===== src/rtl/instr_fetch.sv =====
// instr_fetch: instruction-fetch sequencer for the toy processor.
// Reads the external program counter, fetches the instruction at that
// address over a req/ack memory handshake, and latches it into IR.
// It then steers the counter (Load = jump, count = increment) and offers
// the instruction to decode over a valid/ready handshake.
// HALT parks the sequencer until Run drops; it is never issued to decode.

module instr_fetch #(
  parameter int          INSTR_W = 16,
  parameter int          ADDR_W  = 8,
  parameter logic [3:0]  OP_JZ   = 4'hD,
  parameter logic [3:0]  OP_JMP  = 4'hE,
  parameter logic [3:0]  OP_HALT = 4'hF
) (
  input  logic               CLK,
  input  logic               Reset,
  input  logic               Run,
  input  logic [ADDR_W-1:0]  PC,
  input  logic               Zero,
  output logic               Mem_req,
  output logic [ADDR_W-1:0]  Mem_addr,
  input  logic               Mem_ack,
  input  logic [INSTR_W-1:0] Mem_data,
  output logic [ADDR_W-1:0]  Count_in,
  output logic               Load,
  output logic               count,
  output logic [INSTR_W-1:0] Instr,
  output logic               Instr_valid,
  input  logic               Instr_ready,
  output logic               Halt
);

  typedef enum logic [2:0] {
    S_IDLE,
    S_FETCH,
    S_DECODE,
    S_ISSUE,
    S_HALTED
  } state_e;

  state_e             state_q;
  logic [INSTR_W-1:0] ir_q;
  logic [ADDR_W-1:0]  mem_addr_q;
  logic               mem_req_q;
  logic               instr_valid_q;
  logic               halt_q;

  logic [3:0]         opcode;
  logic               is_halt;
  logic               take_jump;
  logic               load_d;
  logic               count_d;

  assign opcode = ir_q[INSTR_W-1 -: 4];

  // Decode the latched instruction; Zero is sampled live during DECODE, so
  // the counter strobes are combinational rather than registered.
  always_comb begin
    // NOTE: every signal gets a default here so no path leaves one
    // unassigned, which would otherwise infer a latch.
    is_halt   = 1'b0;
    take_jump = 1'b0;
    load_d    = 1'b0;
    count_d   = 1'b0;
    if (opcode == OP_HALT) begin
      is_halt = 1'b1;
    end else if ((opcode == OP_JMP) || ((opcode == OP_JZ) && Zero)) begin
      take_jump = 1'b1;
    end
    if (state_q == S_DECODE) begin
      load_d  = take_jump;
      count_d = !is_halt && !take_jump;
    end
  end

  // Sequencer state and registered handshake outputs.
  always_ff @(posedge CLK or negedge Reset) begin
    if (!Reset) begin
      // NOTE: IR is a single architectural register, not a memory array; it
      // is reset because Instr and Count_in are visible straight out of it.
      state_q       <= S_IDLE;
      ir_q          <= '0;
      mem_addr_q    <= '0;
      mem_req_q     <= 1'b0;
      instr_valid_q <= 1'b0;
      halt_q        <= 1'b0;
    end else begin
      // NOTE: non-blocking assignments throughout, so every branch reads the
      // pre-edge values and the update order inside this block is irrelevant.
      case (state_q)
        S_IDLE: begin
          if (Run) begin
            state_q    <= S_FETCH;
            mem_addr_q <= PC;
            mem_req_q  <= 1'b1;
          end
        end

        S_FETCH: begin
          // Run is deliberately ignored here: a started fetch completes.
          if (Mem_ack) begin
            ir_q      <= Mem_data;
            mem_req_q <= 1'b0;
            state_q   <= S_DECODE;
          end
        end

        S_DECODE: begin
          if (is_halt) begin
            halt_q  <= 1'b1;
            state_q <= S_HALTED;
          end else begin
            instr_valid_q <= 1'b1;
            state_q       <= S_ISSUE;
          end
        end

        S_ISSUE: begin
          if (Instr_ready) begin
            instr_valid_q <= 1'b0;
            if (Run) begin
              // The counter already moved at the end of DECODE, so PC here
              // is the address of the next instruction.
              state_q    <= S_FETCH;
              mem_addr_q <= PC;
              mem_req_q  <= 1'b1;
            end else begin
              state_q <= S_IDLE;
            end
          end
        end

        S_HALTED: begin
          // Leaving HALTED needs Run low first, so a held Run cannot refetch
          // the HALT in a tight loop.
          if (!Run) begin
            halt_q  <= 1'b0;
            state_q <= S_IDLE;
          end
        end

        default: begin
          state_q       <= S_IDLE;
          mem_req_q     <= 1'b0;
          instr_valid_q <= 1'b0;
          halt_q        <= 1'b0;
        end
      endcase
    end
  end

  assign Mem_req     = mem_req_q;
  assign Mem_addr    = mem_addr_q;
  assign Count_in    = ir_q[ADDR_W-1:0];
  assign Load        = load_d;
  assign count       = count_d;
  assign Instr       = ir_q;
  assign Instr_valid = instr_valid_q;
  assign Halt        = halt_q;

endmodule

===== config.mk =====
export PLATFORM = asap7
export DESIGN_NAME = instr_fetch
export DESIGN_NICKNAME = d
export VERILOG_FILES = /design/src/rtl/instr_fetch.sv
export SDC_FILE = /design/constraint.sdc
export NUM_CORES = 1
export LEC_CHECK = 0
export ABC_AREA = 1
export BUFFER_PORTS_ARGS = -buffer_cell BUFx2_ASAP7_75t_R
export CAP_MARGIN = 10
export CELL_PAD_IN_SITES_DETAIL_PLACEMENT = 0
export CELL_PAD_IN_SITES_GLOBAL_PLACEMENT = 1
export CORE_MARGIN = 1.2
export CORE_UTILIZATION = 40
export CORNER = BC
export CTS_CLUSTER_DIAMETER = 10
export DETAILED_ROUTE_END_ITERATION = 8
export HOLD_SLACK_MARGIN = 10.0
export PLACE_DENSITY_LB_ADDON = 0.15
export SYNTH_ARGS = -nofsm -noshare
export SYNTH_HDL_FRONTEND = slang
export SYNTH_SLANG_ARGS = --single-unit

===== constraint.sdc =====
# times in ps, capacitances in fF
create_clock -name CLK -period 328 [get_ports CLK]
set_input_delay 16.4 -clock CLK [delete_from_list [all_inputs] [get_ports CLK]]
set_output_delay 16.4 -clock CLK [all_outputs]
set_load 1 [all_outputs]

==> impl_metrics.json, run 1 <==
{
  "status": "complete, no violations",
  "die_height_um": 10.54,
  "wl_m4_um": 52,
  "ys_seq_area_frac": 0.4295,
  "finalSetupTns_ps": 0,
  "vdd_ir_drop_max_mv": 4.443,
  "cts.repair.resized": 0,
  "final_common_cell": "BUFx2",
  "final_layout_size_suffix_gt1_frac": 0.4363,
  "max-slew-margin-rel": 0.6171,
  "fin_util": 0.5781,
  "top_level_ports": 67,
  "clockRootBuffer": "BUFx2",
  "path_max_fanout": 6,
  "n_fill_cell": 381,
  "cts_tree": "built",
  "drt_iter0_drc": 24,
  "totalPowerFinal_w": 0.0008075,
  "cp-start-kind": "register",
  "dpl_cell_area_um2": 32.73,
  "port_buffers": 66,
  "ys_top_cells_by_area": "DFFASRHQNx1, NAND2x2, OAI21x1",
  "diodes": 0,
  "grt_pass1_vias": 2014,
  "grt_start_max_net_pins": 31,
  "period_share": 0.6966,
  "mostFrequentLayoutCells": "BUFx2, INVx1, DFFASRHQNx1, TIEHIx1",
  "yosysTopAreaCell": "DFFASRHQNx1",
  "cts_made_buffers": 5,
  "die-area_um2": 111.0,
  "vias_per_cell": 5.336,
  "coreArea_um2": 63.00,
  "crit_required_ps": 312,
  "dr_total_vias": 1985,
  "synth.ff_latch_count": 30,
  "fin_crit_ps": 228.5,
  "gr-usage-all-layers": 0.06238,
  "skew_ps": 2.517,
  "yosysWarnings": 1,
  "avgRoutedWirePerCell_um": 1.430,
  "clkLatencyLatePin_ps": 36,
  "rsz0062_at_grt": "no",
  "htree_levels": 2,
  "multiInputGateArea_um2": 11.68,
  "areaGrowthSynthToFinish_pct": 37.56,
  "dr_wl_m3_um": 251,
  "finalSetupViolCount": 0,
  "clock_sinks": 30,
  "drtPass1Iterations": 2,
  "wl_m2_um": 186,
  "regArea_um2": 11.37,
  "hold_buffers": 35,
  "die_w_um": 10.54,
  "gr-total-overflow": 0,
  "nNetsFinal": 343,
  "initial_core_util": 0.4203,
  "slew_viol_final": 0,
  "end_kind": "primary output",
  "ys_types": 26,
  "power_per_cell_area_nw_per_um2": 22170,
  "cts_setup_buffers": 0,
  "routabilityCongestion": 0.5319,
  "power.static_leakage_nw": 17.58,
  "hold_path_class": "in -> reg",
  "path_class": "reg -> out",
  "synthCells": 187,
  "rows": 29,
  "synth.cell_area_um2": 26.48,
  "post-dp-hpwl_um": 390.7,
  "worst_pin_slew_ps": 122.5,
  "timing_hold_violations_final": 0,
  "wl_um": 532,
  "cts.path.max_buffers": 2,
  "postSynthAreaPerCell_um2": 0.1416,
  "maxCapViolCount": 0,
  "fmax_mhz": 4377,
  "path_clk_slew_ps": 21,
  "drc": 0,
  "grt_pass1_wl_um": 884,
  "crit_arrival_ps": 212,
  "final_cell_area_um2": 36.42,
  "antenna_left": 0,
  "synth.top_cell.area_share": 0.4295
}
layout make-up:
type | count | share of cell area
inverters | 37 | 0.05124
multi-input cells | 104 | 0.3207
tie cells | 30 | 0.03603
clock buffers | 8 | 0.02322
flip-flops and latches | 30 | 0.3123
well taps | 58 | 0.04644
repair buffers | 105 | 0.2102
report_power, final:
part,internal [W],total [W],switching [W],leakage [nW]
clock,0.0000584,0.000106,0.0000472,0.641
sequential,0.000222,0.000259,0.0000374,3.39
combinational,0.000192,0.000443,0.000251,13.5
total,0.000472,0.000808,0.000335,17.6
per-stage QoR:
step	cells	setup slack, ps	hold WS (ps)
global placement	325	106.8	36.62
global route	372	91.80	10.13
finish	372	99.52	11.13
detailed placement	325	105.1	35.81
CTS	368	98.13	10.06
floorplan	216	144.4	-0.5035
critical path, cell delays in order, from the launching register on:
cell and delay [ps]:
DFFASRHQNx1 73, INVx4 20, AND3x1 27, AND2x2 21, INVx1 11, NOR2x1 9, BUFx2 14
registers in the layout, indices dropped and copies added, names as in the netlist:
signal / cells
Instr: 16
Mem_addr: 8
state_q: 3
Halt: 1
Instr_valid: 1
Mem_req: 1
synthesized netlist by cell type:
cell type / number
OR2x2: 1
NOR2x1: 7
NAND2x2: 12
BUFx2: 10
BUFx10: 1
INVx4: 2
AO21x1: 19
OAI21x1: 15
NOR3x2: 1
INVx1: 33
NOR2x2: 3
BUFx3: 2
NAND2x1: 10
NOR3x1: 1
TIEHIx1: 1
BUFx12f: 1
NAND3x2: 1
DFFASRHQNx1: 30
NAND3x1: 10
AND3x1: 19
AOI21x1: 2
INVx11: 1
INVx2: 1
BUFx6f: 1
AND2x2: 2
OR3x1: 1
cell families after synthesis:
group | Yosys count | share of synthesized area
buffers and inverters | 52 | 0.1278
other | 1 | 0.001652
and+or+nand+nor | 68 | 0.3034
DFF | 30 | 0.4295
AOI/OAI and AO/OA | 36 | 0.1377
routing by layer:
metal  up-vias  track usage  part of all wire
M6           0            0                 0
M7           -            0                 0
M3         126       0.1250              0.47
M4          47      0.03215             0.098
M2        1016       0.1163              0.35
M1         796            -                 -
M5           0      0.03221             0.077
worst paths after layout:
path                               end  slack, ps  cells after the start   startpoint
max                              count        100                      6   state_q[1]
min                         state_q[2]         11                      4          Run
max reg2reg                Mem_addr[0]        100                      5   state_q[1]
min reg2reg                Instr_valid         45                      3  Instr_valid
max in group asynchronous     Instr[9]        290                      3        Reset
min in group asynchronous         Halt         16                      3        Reset
No activity file was read; power rests on OpenSTA's default activity.
==> run 2, diff against run 1 <==
- clock period: 328 -> 240 ps (I/O delays scaled with it)
==> run 2 against run 1 <==
Non-clock buffer count up 20. Largest cell class unchanged. Wire length rose by 2.8%. Clock power up 37%. Critical path type unchanged. Global-route usage is 0.17 points higher.
==> impl_metrics.json, run 2 (same netlist as run 1, synthesis figures left out) <==
{
  "status": "complete, no violations",
  "end_kind": "primary output",
  "finalSetupTns_ps": 0,
  "path_class": "reg -> out",
  "antenna_left": 0,
  "gr-usage-all-layers": 0.06409,
  "regToRegStartpoint": "state_q[2]",
  "die_height_um": 10.54,
  "clkLatencyLatePin_ps": 36,
  "cts.path.max_buffers": 2,
  "diodes": 0,
  "hold_path_class": "in -> async",
  "grt_pass1_vias": 2168,
  "rr_endpoint": "Mem_addr[7]",
  "maxCapViolCount": 0,
  "dr_total_vias": 2087,
  "crit_start": "state_q[0]",
  "path_clk_slew_ps": 22,
  "path_max_fanout": 4,
  "post-route-worst-setup-slack_ps": 23.71,
  "nNetsFinal": 363,
  "power_frac_seq": 0.305,
  "post-place-ws_ps": 42.98,
  "rows": 29,
  "cts_made_buffers": 5,
  "coreArea_um2": 63.00,
  "grt_pass1_wl_um": 927,
  "top_level_ports": 67,
  "post-dp-hpwl_um": 396.1,
  "max-slew-margin-rel": 0.6964,
  "crit_required_ps": 228,
  "crit_chain": "BUFx3 > AND3x1 > AND2x2 > INVx1 > NOR2x1 > BUFx2",
  "timing_hold_violations_final": 0,
  "worst-path-buf-inv": 3,
  "worst_pin_slew_ps": 97.14,
  "fmax_mhz": 4623,
  "critical-path-max-stage-delay_ps": 63,
  "skew_ps": 2.594,
  "drtPass1Iterations": 2,
  "power.static_leakage_nw": 18.74,
  "grt_start_max_net_pins": 31,
  "switchingPower_w": 0.0004660,
  "cts_setup_buffers": 0,
  "final_common_cell": "BUFx2",
  "mostFrequentLayoutCells": "BUFx2, INVx1, DFFASRHQNx1, TIEHIx1",
  "power_per_cell_area_nw_per_um2": 29800,
  "finalSetupViolCount": 0,
  "clockRootBuffer": "BUFx2",
  "crit_cells": 6,
  "cp-start-kind": "register",
  "rsz0062_at_grt": "no",
  "comb_power_share": 0.567,
  "drt_iter0_drc": 20,
  "largest_register_ffs": 16,
  "htree_levels": 2,
  "gr-total-overflow": 0,
  "port_buffers": 66,
  "clock_sinks": 30,
  "die_w_um": 10.54,
  "slew_viol_final": 0,
  "cts_tree": "built",
  "die-area_um2": 111.0,
  "vias_per_cell": 5.324,
  "vdd_ir_drop_max_mv": 4.833,
  "drc": 0,
  "wl_um": 547,
  "clockPowerShare": 0.128,
  "fin_crit_ps": 216.3,
  "period_share": 0.9012,
  "crit_family": "flip-flops",
  "avgRoutedWirePerCell_um": 1.395,
  "crit_arrival_ps": 204,
  "slowest_stage": "DFFASRHQNx1",
  "reg2regPathDepth": 7,
  "crit_path_end": "count",
  "r2r_slack_ps": 40,
  "routabilityCongestion": 0.5274,
  "areaGrowthSynthToFinish_pct": 43.45,
  "p_sw_frac": 0.4117,
  "p_int_w": 0.0006657,
  "initial_core_util": 0.4203,
  "final_layout_size_suffix_gt1_frac": 0.4701
}
==> run 2: cell count changes in the layout (fill, tap and decap cells not counted), sizes merged <==
cell,delta
BUF,+20
==> run 2: area by class of cell <==
cell class | count | area [um2]
Fill cell | 354 | 25.02
Multi-Input combinational cell | 104 | 11.68
Sequential cell | 30 | 11.37
Timing Repair Buffer | 125 | 9.215
Inverter | 37 | 1.866
Tap cell | 58 | 1.691
Tie cell | 30 | 1.312
Clock buffer | 8 | 0.8456
==> run 2: how the worst min path moves through the flow <==
| stage | startpoint | endpoint | slack, ps | cells after the start |
|---|---|---|---|---|
| floorplan | Reset | Halt | -5 | 0 |
| global placement | PC[6] | Mem_addr[6] | 32 | 3 |
| detailed placement | PC[6] | Mem_addr[6] | 32 | 3 |
| CTS | PC[6] | Mem_addr[6] | 13 | 5 |
| global route | PC[5] | Mem_addr[5] | 13 | 5 |
| finish | Reset | Mem_addr[4] | 12 | 3 |
==> run 2: power by group through the flow <==
stage          logic (W)  clock network (W)  registers, W
2_1_floorplan   0.000506                  0      0.000338
3_3_place_gp    0.000627                  0      0.000350
3_5_place_dp    0.000628                  0      0.000351
4_1_cts         0.000648           0.000148      0.000345
5_1_grt         0.000677           0.000154      0.000349
6_report        0.000641           0.000145      0.000345
==> run 2: what timing repair did <==
action,4_1_cts,5_1_grt
hold buffers,52,0
endpoints found under the hold margin,56,0
resized for setup,0,0
==> run 2: layer usage <==
metal  wire length (um)  GRT usage
M7                    0          0
M6                    0          0
M5                   41    0.02956
M4                   45    0.03142
M3                  257     0.1278
M2                  203     0.1250
==> run 2: metrics by stage <==
stage,total power [W],cells,util,hold WS [ps],instance area (um2)
global route,0.001180,392,0.6029,12.55,37.98
CTS,0.001141,392,0.6029,13.26,37.98
finish,0.001132,392,0.6029,11.94,37.98
global placement,0.0009778,332,0.5293,31.94,33.34
floorplan,0.0008439,216,-,-4.904,27.75
detailed placement,0.0009784,332,0.5293,32.12,33.34
==> run 2: worst register-to-register path: cells and delay by family (launching register included) <==
family / cells / stage delay (ps)
AOI/OAI and AO/OA: 1 / 34
DFF: 1 / 62
buffers and inverters: 2 / 42
and+or+nand+nor: 4 / 51
==> run 3, diff against run 2 <==
- REMOVE_ABC_BUFFERS: not set -> 1
==> run 3 against run 2 <==
Clock power about the same. Sequential cell count unchanged. Global-route usage decreased by 0.20 points. Total power decreased by 1.7%. Final cell count decreased by 1.0%. Sequential share of layout area increased by 0.28 points. Combinational power decreased by 3.4%. Sequential power increased by 1%. Wire length decreased by 2.6%. Core utilization decreased by 0.56 points. Critical path type unchanged. Largest power group unchanged.
==> impl_metrics.json, run 3 (same netlist as run 1, synthesis figures left out) <==
{
  "status": "complete, no violations",
  "instances_no_fill": 388,
  "gr-usage-all-layers": 0.06214,
  "path_clk_slew_ps": 22,
  "vias_per_cell": 5.276,
  "diodes": 0,
  "rsz0062_at_grt": "no",
  "power.static_leakage_nw": 18.37,
  "vdd_ir_drop_max_mv": 4.551,
  "rr_endpoint": "Mem_addr[1]",
  "power_per_cell_area_nw_per_um2": 29560,
  "final_common_cell": "BUFx2",
  "die_w_um": 10.54,
  "antenna_left": 0,
  "die-area_um2": 111.0,
  "crit_required_ps": 228,
  "dp_cells": 328,
  "nNetsFinal": 359,
  "initial_core_util": 0.4203,
  "path_class": "reg -> out",
  "grt_pass1_vias": 2082,
  "rows": 29,
  "coreArea_um2": 63.00,
  "areaGrowthSynthToFinish_pct": 42.13,
  "hold_path_class": "in -> async",
  "fmax_mhz": 4833,
  "cts_made_buffers": 5,
  "drt_iter0_drc": 9,
  "skew_ps": 2.840,
  "end_kind": "primary output",
  "cts_setup_buffers": 0,
  "grt_start_max_net_pins": 31,
  "timing_hold_violations_final": 0,
  "dr_total_vias": 2047,
  "max-slew-margin-rel": 0.6855,
  "p_int_w": 0.0006536,
  "wl_um": 533,
  "comb_power_share": 0.557,
  "cp-start-kind": "register",
  "drc": 0,
  "reg2regPathDepth": 8,
  "gr-total-overflow": 0,
  "period_share": 0.8621,
  "avgRoutedWirePerCell_um": 1.374,
  "routabilityCongestion": 0.5522,
  "die_height_um": 10.54,
  "p_sw_frac": 0.4123,
  "clock_sinks": 30,
  "clockPowerShare": 0.130,
  "grt_pass1_wl_um": 884,
  "path_max_fanout": 7,
  "clockRootBuffer": "BUFx2",
  "cts.path.max_buffers": 2,
  "clkLatencyLatePin_ps": 36,
  "maxCapViolCount": 0,
  "regToRegStartpoint": "state_q[2]",
  "cts_tree": "built",
  "crit_arrival_ps": 195,
  "post-dp-hpwl_um": 388,
  "htree_levels": 2,
  "final_layout_size_suffix_gt1_frac": 0.4636,
  "crit_path_end": "count",
  "r2r_slack_ps": 36,
  "finalSetupTns_ps": 0,
  "port_buffers": 66,
  "power_frac_seq": 0.313,
  "top_level_ports": 67,
  "slew_viol_final": 0,
  "crit_start": "state_q[0]",
  "mostFrequentLayoutCells": "BUFx2, INVx1, DFFASRHQNx1, TIEHIx1",
  "worst_pin_slew_ps": 100.6,
  "fin_crit_ps": 206.9,
  "switchingPower_w": 0.0004586,
  "drtPass1Iterations": 2,
  "largest_register_ffs": 16,
  "finalSetupViolCount": 0
}
run 3: changes by cell type in the layout (fill, tap and decap cells not counted):
cell / delta
BUFx3: -4
run 3: layout make-up:
cell class,count,area [um2]
fillers,368,25.37
multi-input cells,104,11.68
flip-flops and latches,30,11.37
repair buffers,121,8.865
inverters,37,1.866
well taps,58,1.691
tie cells,30,1.312
clock buffers,8,0.8456
run 3: critical path: stages, from the launching register on:
cell	delay, ps
DFFASRHQNx1	72
AND3x1	32
AND2x2	21
INVx1	11
NOR2x1	9
BUFx2	13
run 3: what timing repair did:
| item | CTS | global route |
|---|---|---|
| resized for setup | 0 | 0 |
| hold buffers | 52 | 0 |
| endpoints found under the setup margin | 0 | 0 |
| hold endpoints to repair | 57 | 0 |
run 3: power by group through the flow:
stage | registers [W] | clock network, W | logic [W]
after floorplan | 0.000356 | 0 | 0.000425
final | 0.000349 | 0.000144 | 0.000619
after global routing | 0.000353 | 0.000152 | 0.000655
after CTS | 0.000349 | 0.000147 | 0.000627
after detailed placement | 0.000355 | 0 | 0.000607
after global placement | 0.000354 | 0 | 0.000606
run 3: through the flow:
stage / worst slack (ps) / cell area (um2) / hold WS, ps / utilization / total power (W)
3_5_place_dp: 40.65 / 32.99 / 31.93 / 0.5237 / 0.0009620
5_1_grt: 23.94 / 37.63 / 11.12 / 0.5973 / 0.001160
3_3_place_gp: 41.32 / 32.99 / 31.71 / 0.5237 / 0.0009605
2_1_floorplan: 28.28 / 26.23 / -4.904 / - / 0.0007818
6_report: 33.09 / 37.63 / 9.182 / 0.5973 / 0.001112
4_1_cts: 30.94 / 37.63 / 11.80 / 0.5973 / 0.001123
run 3: metal layers:
metal  wire, um  part of all wire  GRT usage
M4           56              0.11    0.03727
M7            0                 0          0
M3          244              0.46     0.1175
M5           33             0.062    0.02956
M6            0                 0          0
M2          199              0.37     0.1218
run 3: worst min-delay path by stage:
stage               slack [ps]  depth (start not counted)           to
floorplan                   -5                          0         Halt
CTS                         12                          3  Mem_addr[4]
global route                11                          3  Mem_addr[4]
finish                       9                          3  Mem_addr[4]
detailed placement          32                          1  Mem_addr[4]
global placement            32                          1  Mem_addr[7]
